File: src/rtl/cl_word_unpacker.sv
// Cache-line to word unpacker: pops whole lines from a FWFT DMA read FIFO and
// streams them out one word at a time over valid/ready, refilling without a bubble.
module cl_word_unpacker #(
    parameter int CL_WIDTH   = 512,
    parameter int WORD_WIDTH = 32,
    parameter int SIZE_WIDTH = 16
) (
    input  logic                  clk,
    input  logic                  rst,
    input  logic                  start,
    input  logic [SIZE_WIDTH-1:0] size,
    input  logic                  dma_empty,
    input  logic [CL_WIDTH-1:0]   dma_rd_data,
    output logic                  dma_rd_en,
    output logic                  word_valid,
    input  logic                  word_ready,
    output logic [WORD_WIDTH-1:0] word_data,
    output logic                  word_last,
    output logic                  busy,
    output logic                  done,
    output logic [1:0]            dbg_state
);

    // CL_WIDTH is expected to be an integer multiple of WORD_WIDTH.
    localparam int WPL   = CL_WIDTH / WORD_WIDTH;
    localparam int IDX_W = (WPL > 1) ? $clog2(WPL) : 1;

    typedef enum logic [1:0] {
        S_IDLE  = 2'd0,
        S_FETCH = 2'd1,
        S_DRAIN = 2'd2,
        S_DONE  = 2'd3
    } state_t;

    state_t                r_state;
    logic [CL_WIDTH-1:0]   r_line_buf;
    logic [IDX_W-1:0]      r_word_idx;
    logic [SIZE_WIDTH-1:0] r_lines_left;

    logic [WORD_WIDTH-1:0] w_words [WPL];
    logic                  w_in_fetch;
    logic                  w_in_drain;
    logic                  w_last_word;
    logic                  w_more_lines;
    logic                  w_handshake;
    logic                  w_refill;
    logic                  w_fetch_pop;
    logic                  w_pop;

    for (genvar g = 0; g < WPL; g++) begin : g_words
        assign w_words[g] = r_line_buf[g*WORD_WIDTH +: WORD_WIDTH];
    end

    assign w_in_fetch   = (r_state == S_FETCH);
    assign w_in_drain   = (r_state == S_DRAIN);
    assign w_last_word  = (r_word_idx == IDX_W'(WPL - 1));
    assign w_more_lines = (r_lines_left != '0);
    assign w_handshake  = w_in_drain && word_ready;

    // Refill on the final-word handshake so the next line follows with no gap.
    assign w_refill     = w_handshake && w_last_word && w_more_lines && !dma_empty;
    assign w_fetch_pop  = w_in_fetch && !dma_empty;
    assign w_pop        = w_fetch_pop || w_refill;

    always_ff @(posedge clk) begin
        if (rst) begin
            r_state      <= S_IDLE;
            r_line_buf   <= '0;
            r_word_idx   <= '0;
            r_lines_left <= '0;
        end else begin
            case (r_state)
                S_IDLE, S_DONE: begin
                    if (start) begin
                        if (size != '0) begin
                            r_lines_left <= size;
                            r_state      <= S_FETCH;
                        end else begin
                            r_state <= S_DONE;
                        end
                    end
                end
                S_FETCH: begin
                    if (!dma_empty) begin
                        r_line_buf   <= dma_rd_data;
                        r_word_idx   <= '0;
                        r_lines_left <= r_lines_left - 1'b1;
                        r_state      <= S_DRAIN;
                    end
                end
                S_DRAIN: begin
                    if (word_ready) begin
                        if (!w_last_word) begin
                            r_word_idx <= r_word_idx + 1'b1;
                        end else if (!w_more_lines) begin
                            r_state <= S_DONE;
                        end else if (!dma_empty) begin
                            r_line_buf   <= dma_rd_data;
                            r_word_idx   <= '0;
                            r_lines_left <= r_lines_left - 1'b1;
                        end else begin
                            r_state <= S_FETCH;
                        end
                    end
                end
                default: r_state <= S_IDLE;
            endcase
        end
    end

    // Valid/ready: a word transfers on a cycle with word_valid && word_ready;
    // while valid is high and not accepted, word_data and word_last hold.
    assign dma_rd_en  = w_pop;
    assign word_valid = w_in_drain;
    assign word_data  = w_in_drain ? w_words[r_word_idx] : '0;
    assign word_last  = w_in_drain && w_last_word && !w_more_lines;
    assign busy       = w_in_fetch || w_in_drain;
    assign done       = (r_state == S_DONE);
    assign dbg_state  = r_state;

endmodule

File: config.mk
export PLATFORM = asap7
export DESIGN_NAME = cl_word_unpacker
export DESIGN_NICKNAME = d
export VERILOG_FILES = /design/src/rtl/cl_word_unpacker.sv
export SDC_FILE = /design/constraint.sdc
export NUM_CORES = 1
export LEC_CHECK = 0
export ABC_AREA = 1
export BUFFER_PORTS_ARGS = -buffer_cell BUFx2_ASAP7_75t_R
export CELL_PAD_IN_SITES_DETAIL_PLACEMENT = 1
export CELL_PAD_IN_SITES_GLOBAL_PLACEMENT = 1
export CORE_MARGIN = 2
export CORE_UTILIZATION = 48
export CORNER = BC
export CTS_CLUSTER_SIZE = 12
export DETAILED_ROUTE_END_ITERATION = 8
export HOLD_SLACK_MARGIN = 10.0
export PLACE_DENSITY_LB_ADDON = 0.1
export SETUP_SLACK_MARGIN = 2.0
export SLEW_MARGIN = 10
export SYNTH_ARGS = -nofsm -noshare
export SYNTH_HDL_FRONTEND = slang
export SYNTH_SLANG_ARGS = --single-unit
File: constraint.sdc
# times in ps, capacitances in fF
create_clock -name clk -period 628 [get_ports clk]
set_input_delay 188.4 -clock clk [delete_from_list [all_inputs] [get_ports clk]]
set_output_delay 188.4 -clock clk [all_outputs]
set_load 2 [all_outputs]
File: asap7_excerpts/config.mk
# Excerpt of asap7/config.mk
# A value set with ?= is a default, which the design's own settings replace.
export DONT_USE_CELLS          = *x1p*_ASAP7* *xp*_ASAP7*
export DONT_USE_CELLS          += SDF* ICG*
export MIN_ROUTING_LAYER       ?= M2
export MIN_CLK_ROUTING_LAYER   ?= M4
export MAX_ROUTING_LAYER       ?= M7
File: asap7_excerpts/tech.lef
# Excerpt of asap7/lef/asap7_tech_1x_201209.lef
LAYER M1
  TYPE ROUTING ;
  DIRECTION VERTICAL ;
  PITCH 0.036 ;
  WIDTH 0.018 ;
END M1
LAYER M2
  TYPE ROUTING ;
  DIRECTION HORIZONTAL ;
  WIDTH 0.018 ;
  PITCH 0.045 0.036 ;
END M2
LAYER M3
  TYPE ROUTING ;
  DIRECTION VERTICAL ;
  PITCH 0.036 ;
  WIDTH 0.018 ;
END M3
LAYER M4
  TYPE ROUTING ;
  DIRECTION HORIZONTAL ;
  PITCH 0.048 ;
  WIDTH 0.024 ;
END M4
LAYER M5
  TYPE ROUTING ;
  DIRECTION VERTICAL ;
  PITCH 0.048 ;
  WIDTH 0.024 ;
END M5
LAYER M6
  TYPE ROUTING ;
  DIRECTION HORIZONTAL ;
  PITCH 0.064 ;
  WIDTH 0.032 ;
END M6
LAYER M7
  TYPE ROUTING ;
  DIRECTION VERTICAL ;
  PITCH 0.064 ;
  WIDTH 0.032 ;
  TYPE ROUTING ;
  DIRECTION VERTICAL ;
END M7
# Excerpt of asap7/lef/asap7sc7p5t_28_R_1x_220121a.lef
SITE asap7sc7p5t
  CLASS CORE ;
  SIZE 0.054 BY 0.270 ;
END asap7sc7p5t
File: asap7_excerpts/setRC.tcl
# Excerpt of asap7/setRC.tcl
# kohm/um and fF/um, for estimates until the routed wires are extracted.
set_layer_rc -layer M2 -resistance 4.62311E-02 -capacitance 1.84542E-01
set_layer_rc -layer M3 -resistance 3.63251E-02 -capacitance 1.53955E-01
set_layer_rc -layer M4 -resistance 2.03083E-02 -capacitance 1.89434E-01
set_layer_rc -layer M5 -resistance 1.93005E-02 -capacitance 1.71593E-01
set_layer_rc -layer M6 -resistance 1.18619E-02 -capacitance 1.76146E-01
set_layer_rc -layer M7 -resistance 1.25311E-02 -capacitance 1.47030E-01
set_wire_rc -signal -resistance 3.23151E-02 -capacitance 1.73323E-01
set_wire_rc -clock -resistance 5.13971E-02 -capacitance 1.44549E-01
File: asap7_excerpts/cells.lib
/* Excerpt of the cell library that the flow read, with its values unchanged. Cells: for some kinds
   of gate, the type with the most total area after synthesis of the first run. Some cells of the
   worst setup path after layout of the first run are included. Some of that path's arcs have their
   delay table, in full. The other tables are samples, cut to their first index points. All files
   have the units and conditions of the first. Other cells, attributes and tables are omitted. */
/* asap7/lib/NLDM/asap7sc7p5t_AO_RVT_FF_nldm_211120.lib.gz */
library (asap7sc7p5t_AO_RVT_FF_nldm_211120) {
  delay_model : table_lookup;
  capacitive_load_unit (1,ff);
  leakage_power_unit : "1pW";
  time_unit : "1ps";
  voltage_unit : "1V";
  input_threshold_pct_fall : 50;
  input_threshold_pct_rise : 50;
  nom_temperature : 0;
  nom_voltage : 0.77;
  output_threshold_pct_fall : 50;
  output_threshold_pct_rise : 50;
  slew_lower_threshold_pct_fall : 10;
  slew_lower_threshold_pct_rise : 10;
  slew_upper_threshold_pct_fall : 90;
  slew_upper_threshold_pct_rise : 90;
  operating_conditions (PVT_0P77V_0C) {
    process : 1;
    temperature : 0;
    voltage : 0.77;
  }
  power_lut_template (power_template_7x7_x1) {
    variable_1 : input_transition_time;
    variable_2 : total_output_net_capacitance;
  }
  cell (AOI21x1_ASAP7_75t_R) {
    area : 0.11664;
    leakage_power () {
      value : 80.7926;
    }
    pin (Y) {
      direction : output;
      function : "(!A1 * !B) + (!A2 * !B)";
      internal_power () {
        related_pin : "B";
        when : "(!A1 * !A2)";
        rise_power (power_template_7x7_x1) {
          index_1 ("5, 10");
          index_2 ("0.36, 0.72");
          values ( \
            "0.3248, 0.329582", \
            "0.319334, 0.321987" \
          );
        }
      }
    }
    pin (A1) {
      direction : input;
      capacitance : 1.23979;
    }
    pin (A2) {
      direction : input;
      capacitance : 1.08977;
    }
    pin (B) {
      direction : input;
      capacitance : 1.24162;
    }
  }
}
/* asap7/lib/NLDM/asap7sc7p5t_INVBUF_RVT_FF_nldm_220122.lib.gz */
library (asap7sc7p5t_INVBUF_RVT_FF_nldm_211120) {
  lu_table_template (delay_template_7x7_x1) {
    variable_1 : input_net_transition;
    variable_2 : total_output_net_capacitance;
  }
  cell (BUFx6f_ASAP7_75t_R) {
    area : 0.1458;
    pin (Y) {
      direction : output;
      function : "A";
      timing () {
        related_pin : "A";
        timing_sense : positive_unate;
        timing_type : combinational;
        cell_rise (delay_template_7x7_x1) {
          index_1 ("5, 10, 20, 40, 80, 160, 320");
          index_2 ("2.88, 5.76, 11.52, 23.04, 46.08, 92.16, 184.32");
          values ( \
            "11.1796, 12.8783, 15.8158, 21.211, 31.6714, 52.4367, 93.878", \
            "12.7552, 14.4453, 17.3573, 22.7503, 33.1754, 54.0266, 95.4381", \
            "15.2904, 17.0001, 19.9247, 25.3504, 35.7968, 56.5456, 97.9057", \
            "18.7636, 20.5212, 23.5191, 28.9429, 39.4394, 60.216, 101.649", \
            "23.2679, 25.1298, 28.2278, 33.6601, 44.03, 64.9119, 106.453", \
            "28.7549, 30.8306, 34.1025, 39.6278, 50.11, 70.8639, 112.367", \
            "34.8474, 37.2272, 40.9109, 46.8083, 57.3144, 77.7961, 119.399" \
          );
        }
      }
    }
    pin (A) {
      direction : input;
      capacitance : 1.33316;
    }
  }
}
/* asap7/lib/NLDM/asap7sc7p5t_OA_RVT_FF_nldm_211120.lib.gz */
library (asap7sc7p5t_OA_RVT_FF_nldm_211120) {
  lu_table_template (delay_template_7x7_x1) {
    variable_1 : input_net_transition;
    variable_2 : total_output_net_capacitance;
  }
  cell (OA21x2_ASAP7_75t_R) {
    area : 0.10206;
    leakage_power () {
      value : 118.393;
    }
    pin (Y) {
      direction : output;
      function : "(A1 * B) + (A2 * B)";
    }
    pin (A1) {
      direction : input;
      capacitance : 0.618357;
    }
    pin (A2) {
      direction : input;
      capacitance : 0.64849;
    }
    pin (B) {
      direction : input;
      capacitance : 0.636321;
    }
  }
  cell (OAI21x1_ASAP7_75t_R) {
    area : 0.11664;
    pin (Y) {
      direction : output;
      function : "(!A1 * !A2) + (!B)";
      timing () {
        related_pin : "A2";
        timing_sense : negative_unate;
        timing_type : combinational;
        cell_rise (delay_template_7x7_x1) {
          index_1 ("5, 10, 20, 40, 80, 160, 320");
          index_2 ("0.72, 1.44, 2.88, 5.76, 11.52, 23.04, 46.08");
          values ( \
            "7.62249, 9.5004, 13.1941, 20.5259, 35.1274, 64.3086, 122.646", \
            "8.79694, 10.7015, 14.4116, 21.754, 36.3768, 65.5727, 123.861", \
            "10.6223, 12.7978, 16.8088, 24.1873, 38.8103, 68.0325, 126.366", \
            "13.2696, 15.9262, 20.5735, 28.794, 43.4584, 72.717, 131.206", \
            "17.2274, 20.5181, 26.2519, 36.0986, 52.9224, 82.4706, 140.835", \
            "23.354, 27.4966, 34.5892, 46.7621, 66.4664, 100.974, 160.968", \
            "32.9131, 38.2257, 47.4283, 62.7154, 87.3468, 128.026, 197.173" \
          );
        }
      }
    }
    pin (A1) {
      direction : input;
      capacitance : 1.23921;
    }
    pin (A2) {
      direction : input;
      capacitance : 1.07892;
    }
    pin (B) {
      direction : input;
      capacitance : 1.37889;
    }
  }
}
/* asap7/lib/NLDM/asap7sc7p5t_SIMPLE_RVT_FF_nldm_211120.lib.gz */
library (asap7sc7p5t_SIMPLE_RVT_FF_nldm_250407) {
  lu_table_template (delay_template_7x7) {
    variable_1 : input_net_transition;
    variable_2 : total_output_net_capacitance;
  }
  cell (NOR2x1_ASAP7_75t_R) {
    area : 0.08748;
    cell_leakage_power : 45.8729;
    leakage_power () {
      value : 45.8729;
    }
    pin (Y) {
      direction : output;
      function : "(!A * !B)";
      timing () {
        related_pin : "B";
        timing_sense : negative_unate;
        timing_type : combinational;
        cell_fall (delay_template_7x7) {
          index_1 ("5, 10, 20, 40, 80, 160, 320");
          index_2 ("0.72, 1.44, 2.88, 5.76, 11.52, 23.04, 46.08");
          values ( \
            "5.76459, 7.58798, 11.061, 17.8188, 31.1867, 57.8425, 111.108", \
            "7.09374, 9.07232, 12.5792, 19.3799, 32.7821, 59.4597, 112.744", \
            "8.81029, 11.4265, 15.6103, 22.5113, 35.9617, 62.696, 115.993", \
            "11.1162, 14.5169, 20.0074, 28.5541, 42.3803, 69.1332, 122.453", \
            "14.1667, 18.6409, 25.8586, 37.1815, 54.4579, 82.1005, 135.469", \
            "18.2503, 24.149, 33.5791, 48.4299, 71.3225, 106.142, 161.47", \
            "23.5388, 31.4111, 43.8414, 63.4648, 93.5587, 139.744, 209.659" \
          );
        }
      }
    }
    pin (A) {
      direction : input;
      capacitance : 1.08944;
    }
    pin (B) {
      direction : input;
      capacitance : 1.10419;
    }
  }
}
/* asap7/lib/NLDM/asap7sc7p5t_SEQ_RVT_FF_nldm_220123.lib */
library (asap7sc7p5t_SEQ_RVT_FF_nldm_220123) {
  power_lut_template (passive_power_template_7x1) {
    variable_1 : input_transition_time;
  }
  cell (DFFHQNx1_ASAP7_75t_R) {
    area : 0.2916;
    leakage_power () {
      value : 150.698;
    }
    pin (QN) {
      direction : output;
      function : "IQN";
    }
    pin (CLK) {
      direction : input;
      capacitance : 0.52201;
      internal_power () {
        when : "(!D * !QN)";
        fall_power (passive_power_template_7x1) {
          index_1 ("5, 10");
          values ( \
            "0.729938, 0.724046" \
          );
        }
      }
    }
    pin (D) {
      direction : input;
      capacitance : 0.62135;
    }
    ff (IQN,IQNN) {
      clocked_on : "CLK";
      next_state : "!D";
    }
  }
}
# Word level (Yosys, flattened, before mapping)
# Cells that the tools add are included.
dict set report classes {
  addsub 2
  n_mul 0
  div_mod_pow 0
  order_cmp 1
  n_eq_ne 12
  shifts 0
  mux 29
  bitwise_logic 1
  n_reduce_logical 20
}
# operator n
set op_table {}
lappend op_table {{512-bit 2-to-1 mux} 4}
lappend op_table {{512-bit one-hot mux with 2 select lines} 1}
lappend op_table {{32-bit binary-select mux with 4-bit select} 1}
lappend op_table {{16-bit 2-to-1 mux} 6}
lappend op_table {{32-bit 2-to-1 mux} 3}
lappend op_table {{16-bit one-hot mux with 3 select lines} 1}
lappend op_table {{16-bit nonzero test} 2}
lappend op_table {{4-bit 2-to-1 mux} 4}
lappend op_table {{16-bit by 1-bit subtractor with 16-bit output (second input constant)} 1}
lappend op_table {{2-bit 2-to-1 mux} 7}
lappend op_table {{5-bit AND reduction} 2}
lappend op_table {{2-bit inequality test (second input constant)} 4}
lappend op_table {{4-bit one-hot mux with 2 select lines} 1}
lappend op_table {{1-bit logical AND} 7}
lappend op_table {{2-bit one-hot mux with 3 select lines} 1}
lappend op_table {{5-bit >= comparator (second input constant)} 1}
lappend op_table {{4-bit NOT with 5-bit output} 1}
lappend op_table {{4-bit by 1-bit adder with 4-bit output (second input constant)} 1}
lappend op_table {{2-bit == test (second input constant)} 2}
lappend op_table {{4-bit == test (second input constant)} 1}
lappend op_table {{2-bit by 1-bit inequality test with 1-bit output (second input constant)} 2}
lappend op_table {{4-bit AND reduction} 1}
lappend op_table {{3-bit by 2-bit inequality test with 1-bit output (second input constant)} 1}
lappend op_table {{3-bit inequality test (second input constant)} 1}
lappend op_table {{7 further kinds} 9}
dict set report totals {
  register_bits 534
  latch_bits 0
  ram_bits 0
  romBits 0
  inputBits 533
  output_inout_bits 39
  word_cells 69
  n_memories 0
}

# Depth between registers and ports, before layout
# Gate-level depths: netlist of the first run.
dict set report depth {
  ltp_word 6
  depth_mapped 12
  ltp_nobuf 9
}

# Worst setup path after synthesis of the first run
# Ideal clock, no wire load.
dict set report synth_timing {
  path_kind {input-to-output}
  from {input port word_ready}
  to {output port dma_rd_en}
  arrival_time_ps 315.5
  t_required_ps 439.6
  path_slack_ps 124.1
  stages 9
  n_path_buf 2
  cell_sequence {INVx1 NAND3x1 AND2x2 INVx1 NOR2x1 NAND2x2 BUFx3 BUFx2 INVx1}
}
dict set report synth_between {
  elab_chain_cells 5
}
# element line
set synth_lines {}
lappend synth_lines {{start, declared} 16} ;# input logic word_ready,
lappend synth_lines {{1-bit logical AND} 58} ;# assign w_handshake = w_in_drain && word_ready;
lappend synth_lines {{1-bit logical AND (3 in a row)} 61} ;# assign w_refill = w_handshake && w_last_word && w_more_lines && !dma_empty;
lappend synth_lines {{1-bit logical OR} 63} ;# assign w_pop = w_fetch_pop || w_refill;
lappend synth_lines {{end, declared} 14} ;# output logic dma_rd_en,
# Every way passes these cells.

# Final worst setup path of the first run
dict set report layout_timing {
  from {register r_word_idx[0]}
  to {output port word_data[20]}
}
dict set report layout_between {
  elab_chain_cells 5
}
# element line
set layout_lines {}
lappend layout_lines {{start, declared} 37} ;# logic [IDX_W-1:0] r_word_idx;
lappend layout_lines {{start signal, assigned} 94} ;# r_word_idx <= r_word_idx + 1'b1;
lappend layout_lines {{4-bit NOT with 5-bit output (implied by the code)} 115} ;# assign word_data = w_in_drain ? w_words[r_word_idx] : '0;
lappend layout_lines {{32-bit binary-select mux with 4-bit select} 115}
lappend layout_lines {{32-bit 2-to-1 mux (implied by the code) (2 in a row)} 115}
lappend layout_lines {{32-bit 2-to-1 mux} 115}
lappend layout_lines {{end, declared} 17} ;# output logic [WORD_WIDTH-1:0] word_data,
# Every way passes these cells. The select of a mux whose other input is x is not followed.

# Use of the excerpt's cells after synthesis of the first run
# cell_type n area_um2
set synth_cell_usage {}
lappend synth_cell_usage {DFFHQNx1 534 155.714}
lappend synth_cell_usage {AOI21x1 555 64.735}
lappend synth_cell_usage {OA21x2 519 52.969}
lappend synth_cell_usage {NOR2x1 316 27.644}
lappend synth_cell_usage {OAI21x1 156 18.196}
lappend synth_cell_usage {BUFx6f 1 0.146}
lappend synth_cell_usage {{other types (18)} 859 71.938}
lappend synth_cell_usage {total 2940 391.342}

# Slew, load and delay along the final worst setup path of the first run
# Loads are pin plus wire capacitance. Wire resistance can move a delay away from a plain table lookup.
dict set report layout_launch {
  path_kind {reg-to-output}
  launch_clk_at_ps 76.1
}
# cell_type arc edges wire_delay_in_ps in_slew_ps load_fF arc_delay_ps t_out_ps
set layout_path_arcs {}
lappend layout_path_arcs {DFFHQNx3 {CLK -> QN} {rise -> fall} 0.0 9.7 22.57 74.0 150.1}
lappend layout_path_arcs {INVx3 {A -> Y} {fall -> rise} 4.5 62.1 55.09 57.8 212.5}
lappend layout_path_arcs {BUFx6f {A -> Y} {rise -> rise} 29.3 156.2 32.73 35.5 277.3}
lappend layout_path_arcs {NOR2x1 {B -> Y} {rise -> fall} 16.9 66.3 1.12 15.4 309.5}
lappend layout_path_arcs {OAI21x1 {A2 -> Y} {fall -> rise} 0.1 18.4 0.90 10.8 320.5}
lappend layout_path_arcs {AO21x1 {A2 -> Y} {rise -> rise} 0.1 16.0 3.60 22.7 343.2}
lappend layout_path_arcs {AO21x1 {A1 -> Y} {rise -> rise} 1.8 26.2 3.23 22.1 367.1}
lappend layout_path_arcs {AOI21x1 {A2 -> Y} {rise -> fall} 1.5 24.8 0.75 8.7 377.3}
lappend layout_path_arcs {BUFx2 {A -> Y} {fall -> fall} 0.1 22.3 3.04 20.8 398.2}
dict set report layout_capture {
  arrival_time_ps 399.0
  t_required_ps 439.6
  path_slack_ps 40.6
}

==> reports/qor.yml, run 1 <==
yosys:
  ys_types: 24
  syn_area_um2: 391
  syn_area_per_cell_um2: 0.133
  synth.net_count: 3473
  synth-seq-cells: 534
  yosysSeqAreaShare: 0.398
  yosysWarningCount: 1
  syn_inst: 2940
cts:
  clk_latency_ps: 77
  cts_setup_buffers: 0
  cts_htree_levels: 2
  cts_tree: "built"
  clk_pin_slew_worst_paths_ps: 10
  post_cts_resize_count: 0
  holdBufCountCts: 0
  clk_path_buf_depth: 3
  root_buffer: "BUFx8"
  cts_sinks: 534
  cts_made_buffers: 50
critical_path:
  cp.required_ps: 440
  cp_max_fo: 45
  path_cells: "INVx3, BUFx6f, NOR2x1, OAI21x1, AO21x1, AO21x1, AOI21x1, BUFx2"
  cp_slowest_cell: "DFFHQNx3"
  worstSetupPathType: "reg -> out"
  cp_common_cell: "AO21x1"
  cp-start-kind: "register"
  cpPeakStageDelay_ps: 74
  critPathArrivalTime_ps: 399
  cp-end-kind: "primary output"
layout:
  fin_cells: 3600
  drive_above_1_share: 0.372
  seqCellArea_um2: 156
  fin_util: 0.548
  syn2layout_area_growth_pct: 13.0
  final_common_cell: "BUFx2"
  n_antenna_cell: 0
  nNetsFinal: 3859
  layout_common_cells: "BUFx2, AOI21x1, DFFHQNx1"
  n_fill_cell: 5549
  multi_input_area_um2: 212
die:
  core_um2: 807
  start_util: 0.485
  chipHeight_um: 32.6
  die_x_um: 32.6
  dieArea_mm2: 0.00106
  rows: 105
  ios: 572
sta:
  period_minus_slack_ps: 587
  hold_viol_final: 0
  post-route-period-util: 0.935
  finalClockSkew_ps: 8.49
  maxClockFrequency_mhz: 1700
  worstMarginPinSlew_ps: 300
  fin_setup_tns_ps: 0
  hold_ws_ps: 47.3
  setup_viol: 0
  slew_violations: 0
  rsz0062_at_grt: "false"
  relSlewSlack: 0.0635
  timing.final.ws_setup_ps: 40.6
place:
  dp_hpwl_mm: 9.15
  place.port_buffers: 571
  gp_congestion: 0.578
  pre_cts_slack_ps: 122
  place_inst: 3537
drt:
  first_pass_iters: 4
  wire_per_inst_um: 3.33
  num_vias: 29401
  ant_nets: 0
  wirelength_mm: 12.0
  dr.first_iter.drc_count: 708
  viasPerCell: 8.17
  drc: 0
grt:
  grt_max_degree: 133
  grt-ovfl-total: 0
  grt_pass1_wl_mm: 17.2
  grt_pass1_vias: 27458
  grt_usage: 0.130
pwr:
  p_per_area_mw_per_mm2: 15500
  power.leakage_uw: 0.257
  ir_drop_mv: 5.82
run_status:
  status: "complete, no violations"
min_path:
  hold_path.class: "reg -> reg"
run:
  drv_cap: 0
-- final cells by class --
| cell class | count | area share |
|---|---|---|
| flip-flops and latches | 534 | 0.352 |
| inverters | 34 | 0.00366 |
| clock buffers | 60 | 0.0368 |
| repair buffers | 623 | 0.108 |
| well taps | 263 | 0.0173 |
| multi-input cells | 2083 | 0.480 |
| clock inverters | 3 | 0.00195 |
-- flip-flops by register name, indices dropped and copies added, names as in the netlist --
register	cells
r_lines_left	16
r_line_buf	512
r_word_idx	4
dbg_state	2
-- metal layers --
metal	routed length, µm	share of wire	up-vias	track usage
M1	-	-	10989	-
M2	4490	0.37	16238	0.292
M3	5350	0.45	1708	0.243
M4	1380	0.12	464	0.0553
M5	776	0.065	2	0.0510
M6	0	0	0	0
M7	0	0	-	0
-- critical path, delay by kind of cell (launching register included) --
family / cells / cell delay (ps)
AO/OA/AOI/OAI: 4 / 64
buffers and inverters: 3 / 114
flip-flops: 1 / 74
AND/OR/NAND/NOR: 1 / 15
-- synthesized netlist by cell type (all sizes together) --
master | instances | share of area
AND2 | 18 | 0.0040
AND3 | 3 | 0.00067
AND5 | 1 | 0.00030
AO21 | 458 | 0.10
AO32 | 2 | 0.00060
AOI21 | 555 | 0.17
BUF | 289 | 0.056
DFFHQN | 534 | 0.40
INV | 34 | 0.0039
NAND2 | 34 | 0.0077
NAND3 | 6 | 0.0025
NOR2 | 318 | 0.071
NOR3 | 3 | 0.0012
OA21 | 519 | 0.14
OA22 | 1 | 0.00037
OAI21 | 156 | 0.046
XOR2 | 9 | 0.0037
-- metrics by stage --
step	power, µW	area (µm²)
6_report	6860	442
5_1_grt	7030	442
4_1_cts	6820	442
3_5_place_dp	5590	425
3_3_place_gp	5540	425
2_1_floorplan	5220	391
-- final timing paths --
path	end	cells past startpoint	slack (ps)	from
worst max-delay path	word_data[20]	8	41	r_word_idx[0]
worst min-delay path	r_line_buf[154]	2	47	r_line_buf[154]
worst max register to register	r_line_buf[12]	9	126	r_word_idx[0]
worst min register to register	r_line_buf[154]	2	47	r_line_buf[154]
-- power breakdown --
part	internal, µW	leakage, µW	switching [µW]
Combinational	1420	0.153	1470
Sequential	2250	0.0871	461
Clock	734	0.0166	519
Total	4410	0.257	2450
-- logic make-up (layout without fill, tap and decap cells) --
family                 count (synthesis)  count (layout)  synth area share
AO/OA/AOI/OAI                       1691            1691             0.451
flip-flops                           534             534             0.398
AND/OR/NAND/NOR                      383             383            0.0878
buffers and inverters                323             720            0.0600
XOR/XNOR                               9               9           0.00369
No activity file was read; power rests on OpenSTA's default activity.
==> run 2, diff against run 1 <==
==> constraint.sdc (replaced) <==
# times in ps, capacitances in fF
create_clock -name clk -period 692 [get_ports clk]
set_input_delay 207.6 -clock clk [delete_from_list [all_inputs] [get_ports clk]]
set_output_delay 207.6 -clock clk [all_outputs]
set_load 2 [all_outputs]
==> reports/qor.yml, run 2 (synthesized netlist as in run 1, its figures left out) <==
critical_path:
  path_buf_inv: 3
  cp_max_fo: 54
  path_cells: "INVx3, BUFx6f, AO21x1, AO21x1, AO21x1, AOI21x1, BUFx2"
  cp.required_ps: 484
  cp_slowest_cell: "DFFHQNx3"
  worstSetupPathType: "reg -> out"
  cp-end-kind: "primary output"
  critPathArrivalTime_ps: 401
  critical-path-top-delay-family: "compound AO/OA/AOI/OAI gates"
  cp-start-kind: "register"
  cpPeakStageDelay_ps: 79
  cp_common_cell: "AO21x1"
drt:
  ant_nets: 0
  wirelength_mm: 12.0
  first_pass_iters: 4
  drc: 0
  viasPerCell: 8.16
  num_vias: 29293
  wire_per_inst_um: 3.33
  dr.first_iter.drc_count: 677
die:
  chipHeight_um: 32.6
  core_um2: 807
  dieArea_mm2: 0.00106
  start_util: 0.485
  die_x_um: 32.6
  rows: 105
  ios: 572
layout:
  nNetsFinal: 3850
  n_fill_cell: 5573
  drive_above_1_share: 0.371
  reg.largest.list: "r_line_buf x512, r_lines_left x16, r_word_idx x4"
  largest_reg_flops: 512
  fin_cells: 3590
  layout_common_cells: "BUFx2, AOI21x1, DFFHQNx1"
  final_common_cell: "BUFx2"
  syn2layout_area_growth_pct: 12.7
  regMostFlops: "r_line_buf"
  n_antenna_cell: 0
sta:
  finalClockSkew_ps: 8.65
  relSlewSlack: -0.196
  slew_violations: 157
  hold_viol_final: 0
  fin_setup_tns_ps: 0
  maxClockFrequency_mhz: 1640
  post-route-period-util: 0.879
  setup_viol: 0
  worstMarginPinSlew_ps: 383
  period_minus_slack_ps: 609
  rsz0062_at_grt: "false"
cts:
  clk_path_buf_depth: 3
  clk_pin_slew_worst_paths_ps: 10
  cts_tree: "built"
  cts_htree_levels: 2
  root_buffer: "BUFx8"
  holdBufCountCts: 0
  cts_made_buffers: 50
  cts_setup_buffers: 0
  clk_latency_ps: 77
  cts_sinks: 534
  post_cts_resize_count: 0
run:
  drv_cap: 0
pwr:
  ir_drop_mv: 4.63
  switchingPower_uw: 2210
  pwr-share-seq: 0.394
  clkPwrFrac: 0.180
  swShare: 0.355
  p_comb_frac: 0.426
  power.leakage_uw: 0.257
  p_int_uw: 4020
  p_per_area_mw_per_mm2: 14100
grt:
  grt_max_degree: 143
  grt_pass1_vias: 27370
  grt_usage: 0.130
  grt-ovfl-total: 0
  grt_pass1_wl_mm: 17.1
min_path:
  hold_path.class: "reg -> reg"
run_status:
  status: "finished with violations"
  violations: "max-slew violations"
place:
  dp_hpwl_mm: 9.02
  place_inst: 3526
  place.port_buffers: 571
  gp_congestion: 0.576
==> run 2: cell types whose count changed in the layout (fill, tap and decap cells not counted) <==
cell        change
BUFx3           -8
BUFx6f          -3
BUFx16f         +2
CKINVDCx12      -2
INVx8           +1
==> run 2: per-stage QoR <==
step           worst slack (ps)  power [µW]  hold slack, ps   util  area (µm²)
2_1_floorplan               150        4740            45.6      -         391
3_3_place_gp                147        5030            47.0  0.525         424
3_5_place_dp                149        5080            47.2  0.525         424
4_1_cts                    98.8        6180            47.4  0.546         440
5_1_grt                    69.2        6370            48.6  0.547         441
6_report                   83.5        6230            47.3  0.547         441
==> run 2: worst paths after layout <==
check | slack [ps] | start | cells after the start | end
setup / recovery | 83 | r_word_idx[0] | 7 | word_data[18]
hold / removal | 47 | r_line_buf[131] | 2 | r_line_buf[131]
setup reg to reg | 149 | dbg_state[0] | 13 | r_line_buf[218]
hold reg to reg | 47 | r_line_buf[131] | 2 | r_line_buf[131]
==> run 2: layout make-up <==
class	instances	area (µm²)	share of cell area
Multi-Input combinational cell	2083	212	0.481
Sequential cell	534	156	0.353
Timing Repair Buffer	614	47.2	0.107
Clock buffer	60	16.3	0.0369
Tap cell	263	7.67	0.0174
Inverter	34	1.62	0.00367
Clock inverter	2	0.248	0.000562
==> run 2: routing by layer <==
metal,vias to the layer above,track usage,routed length [µm]
M7,-,0,0
M6,0,0,0
M5,2,0.0520,787
M4,457,0.0529,1360
M3,1653,0.243,5340
M2,16211,0.293,4470
M1,10970,-,-
==> run 2: worst register-to-register path: cells and delay by family, from the launching register on <==
family / cells / stage delay [ps]
and+or+nand+nor: 4 / 59
DFF: 1 / 55
buffers and inverters: 6 / 237
AOI/OAI and AO/OA: 3 / 180
==> run 2: power by group through the flow <==
stage	logic (µW)	registers [µW]	clock network, µW
floorplan	2300	2440	0
global placement	2550	2480	0
detailed placement	2580	2500	0
CTS	2590	2460	1130
global route	2720	2490	1170
finish	2650	2460	1120
==> run 3, diff against run 2 <==
--- a/config.mk
+++ b/config.mk
@@ -10,7 +10,7 @@
 export CELL_PAD_IN_SITES_DETAIL_PLACEMENT = 1
 export CELL_PAD_IN_SITES_GLOBAL_PLACEMENT = 1
 export CORE_MARGIN = 2
-export CORE_UTILIZATION = 48
+export CORE_UTILIZATION = 40
 export CORNER = BC
 export CTS_CLUSTER_SIZE = 12
 export DETAILED_ROUTE_END_ITERATION = 8
==> constraint.sdc (replaced) <==
# times in ps, capacitances in fF
create_clock -name clk -period 546 [get_ports clk]
set_input_delay 163.8 -clock clk [delete_from_list [all_inputs] [get_ports clk]]
set_output_delay 163.8 -clock clk [all_outputs]
set_load 2 [all_outputs]
==> reports/qor.yml, run 3 (synthesized netlist as in run 1, its figures left out) <==
critical_path:
  cpPeakStageDelay_ps: 51
  cp_common_cell: "AO21x1"
  path_cells: "INVx3, BUFx3, AO21x1, AO21x1, AO21x1, AO21x1, AOI21x1, BUFx2"
  cp-start-kind: "register"
  cp_slowest_cell: "BUFx3"
  cp_max_fo: 32
  critPathArrivalTime_ps: 365
  cp-end-kind: "primary output"
  worstSetupPathType: "reg -> out"
  cp.required_ps: 382
place:
  gp_congestion: 0.583
  dp_hpwl_mm: 9.61
  dpl_cell_area_um2: 428
  place.port_buffers: 571
drt:
  drc: 0
  first_pass_iters: 4
  viasPerCell: 8.09
  wirelength_mm: 12.6
  num_vias: 29449
  dr_wl_m4_mm: 1.37
  m2Wirelength_mm: 5.07
  wl_m3_mm: 5.43
  dr.first_iter.drc_count: 660
  wire_per_inst_um: 3.45
  ant_nets: 0
layout:
  layout_common_cells: "BUFx2, AOI21x1, DFFHQNx1"
  regMostFlops: "r_line_buf"
  syn2layout_area_growth_pct: 13.7
  final_common_cell: "BUFx2"
  final_area_um2: 445
  largest_reg_flops: 512
  nNetsFinal: 3874
  n_antenna_cell: 0
  drive_above_1_share: 0.375
  reg.largest.list: "r_line_buf x512, r_lines_left x16, r_word_idx x4"
sta:
  relSlewSlack: -0.116
  finalClockSkew_ps: 10.6
  hold_viol_final: 0
  maxClockFrequency_mhz: 1890
  fin_setup_tns_ps: 0
  rsz0062_at_grt: "false"
  slew_violations: 34
  setup_viol: 0
  post-route-period-util: 0.969
  period_minus_slack_ps: 529
  worstMarginPinSlew_ps: 357
cts:
  cts_sinks: 534
  root_buffer: "BUFx8"
  cts_made_buffers: 50
  clk_latency_ps: 80
  holdBufCountCts: 0
  cts_tree: "built"
  cts_htree_levels: 2
  clk_path_buf_depth: 3
  clk_pin_slew_worst_paths_ps: 10
grt:
  grt-ovfl-total: 0
  grt_pass1_vias: 27139
  grt_pass1_wl_mm: 17.7
  grt_max_degree: 190
  grt_usage: 0.117
pwr:
  power.leakage_uw: 0.260
  swShare: 0.358
  pwr-share-seq: 0.395
  p_total_uw: 7890
  p_per_area_mw_per_mm2: 17700
  p_comb_frac: 0.423
  clkPwrFrac: 0.182
  p_int_uw: 5070
  switchingPower_uw: 2820
  ir_drop_mv: 6.08
die:
  dieArea_mm2: 0.00124
  chipHeight_um: 35.3
  rows: 115
  start_util: 0.404
  core_um2: 969
  die_x_um: 35.3
  ios: 572
run_status:
  violations: "max-slew violations"
  status: "finished with violations"
run:
  drv_cap: 0
min_path:
  hold_path.class: "reg -> reg"
run 3: timing repair:
item                       in CTS  in global routing
gates resized for setup         0                  1
setup endpoints to repair       0                  9
setup buffers                   0                  5
run 3: worst paths after layout:
check                                     start               to  slack [ps]  cells past startpoint
worst max-delay path              r_word_idx[1]    word_data[22]          17                      8
worst min-delay path            r_line_buf[304]  r_line_buf[304]          48                      2
worst max register to register    r_word_idx[0]  r_line_buf[108]          55                     10
worst min register to register  r_line_buf[304]  r_line_buf[304]          48                      2
run 3: layout make-up:
cell class	count	area [µm²]
fillers	6128	524
multi-input cells	2083	212
flip-flops and latches	534	156
repair buffers	638	50.2
clock buffers	62	16.4
well taps	288	8.40
inverters	34	1.62
clock inverters	2	0.248
run 3: critical path, delay by kind of cell, from the launching register on:
kind | cells | cell delay [ps]
flops | 1 | 49
buf+inv | 3 | 100
compound gates | 5 | 93
run 3: per-layer routing:
layer | GRT usage | part of all wire
M3 | 0.213 | 0.43
M5 | 0.0370 | 0.055
M7 | 0 | 0
M2 | 0.274 | 0.40
M4 | 0.0510 | 0.11
M6 | 0 | 0
run 3: power by group through the flow:
stage	Combinational, µW	Sequential (µW)	Clock [µW]
after floorplan	2910	3100	0
after global placement	3240	3160	0
after detailed placement	3270	3170	0
after CTS	3280	3120	1450
after global routing	3460	3150	1490
final	3340	3120	1430
run 3: per-stage QoR:
stage | hold WS (ps) | cells | setup slack (ps) | util
2_1_floorplan | 45.6 | 2940 | 91.3 | -
3_3_place_gp | 47.0 | 3572 | 81.3 | 0.441
3_5_place_dp | 47.4 | 3572 | 84.3 | 0.441
4_1_cts | 47.7 | 3636 | 20.0 | 0.459
5_1_grt | 48.5 | 3641 | 2.76 | 0.459
6_report | 47.5 | 3641 | 16.8 | 0.459
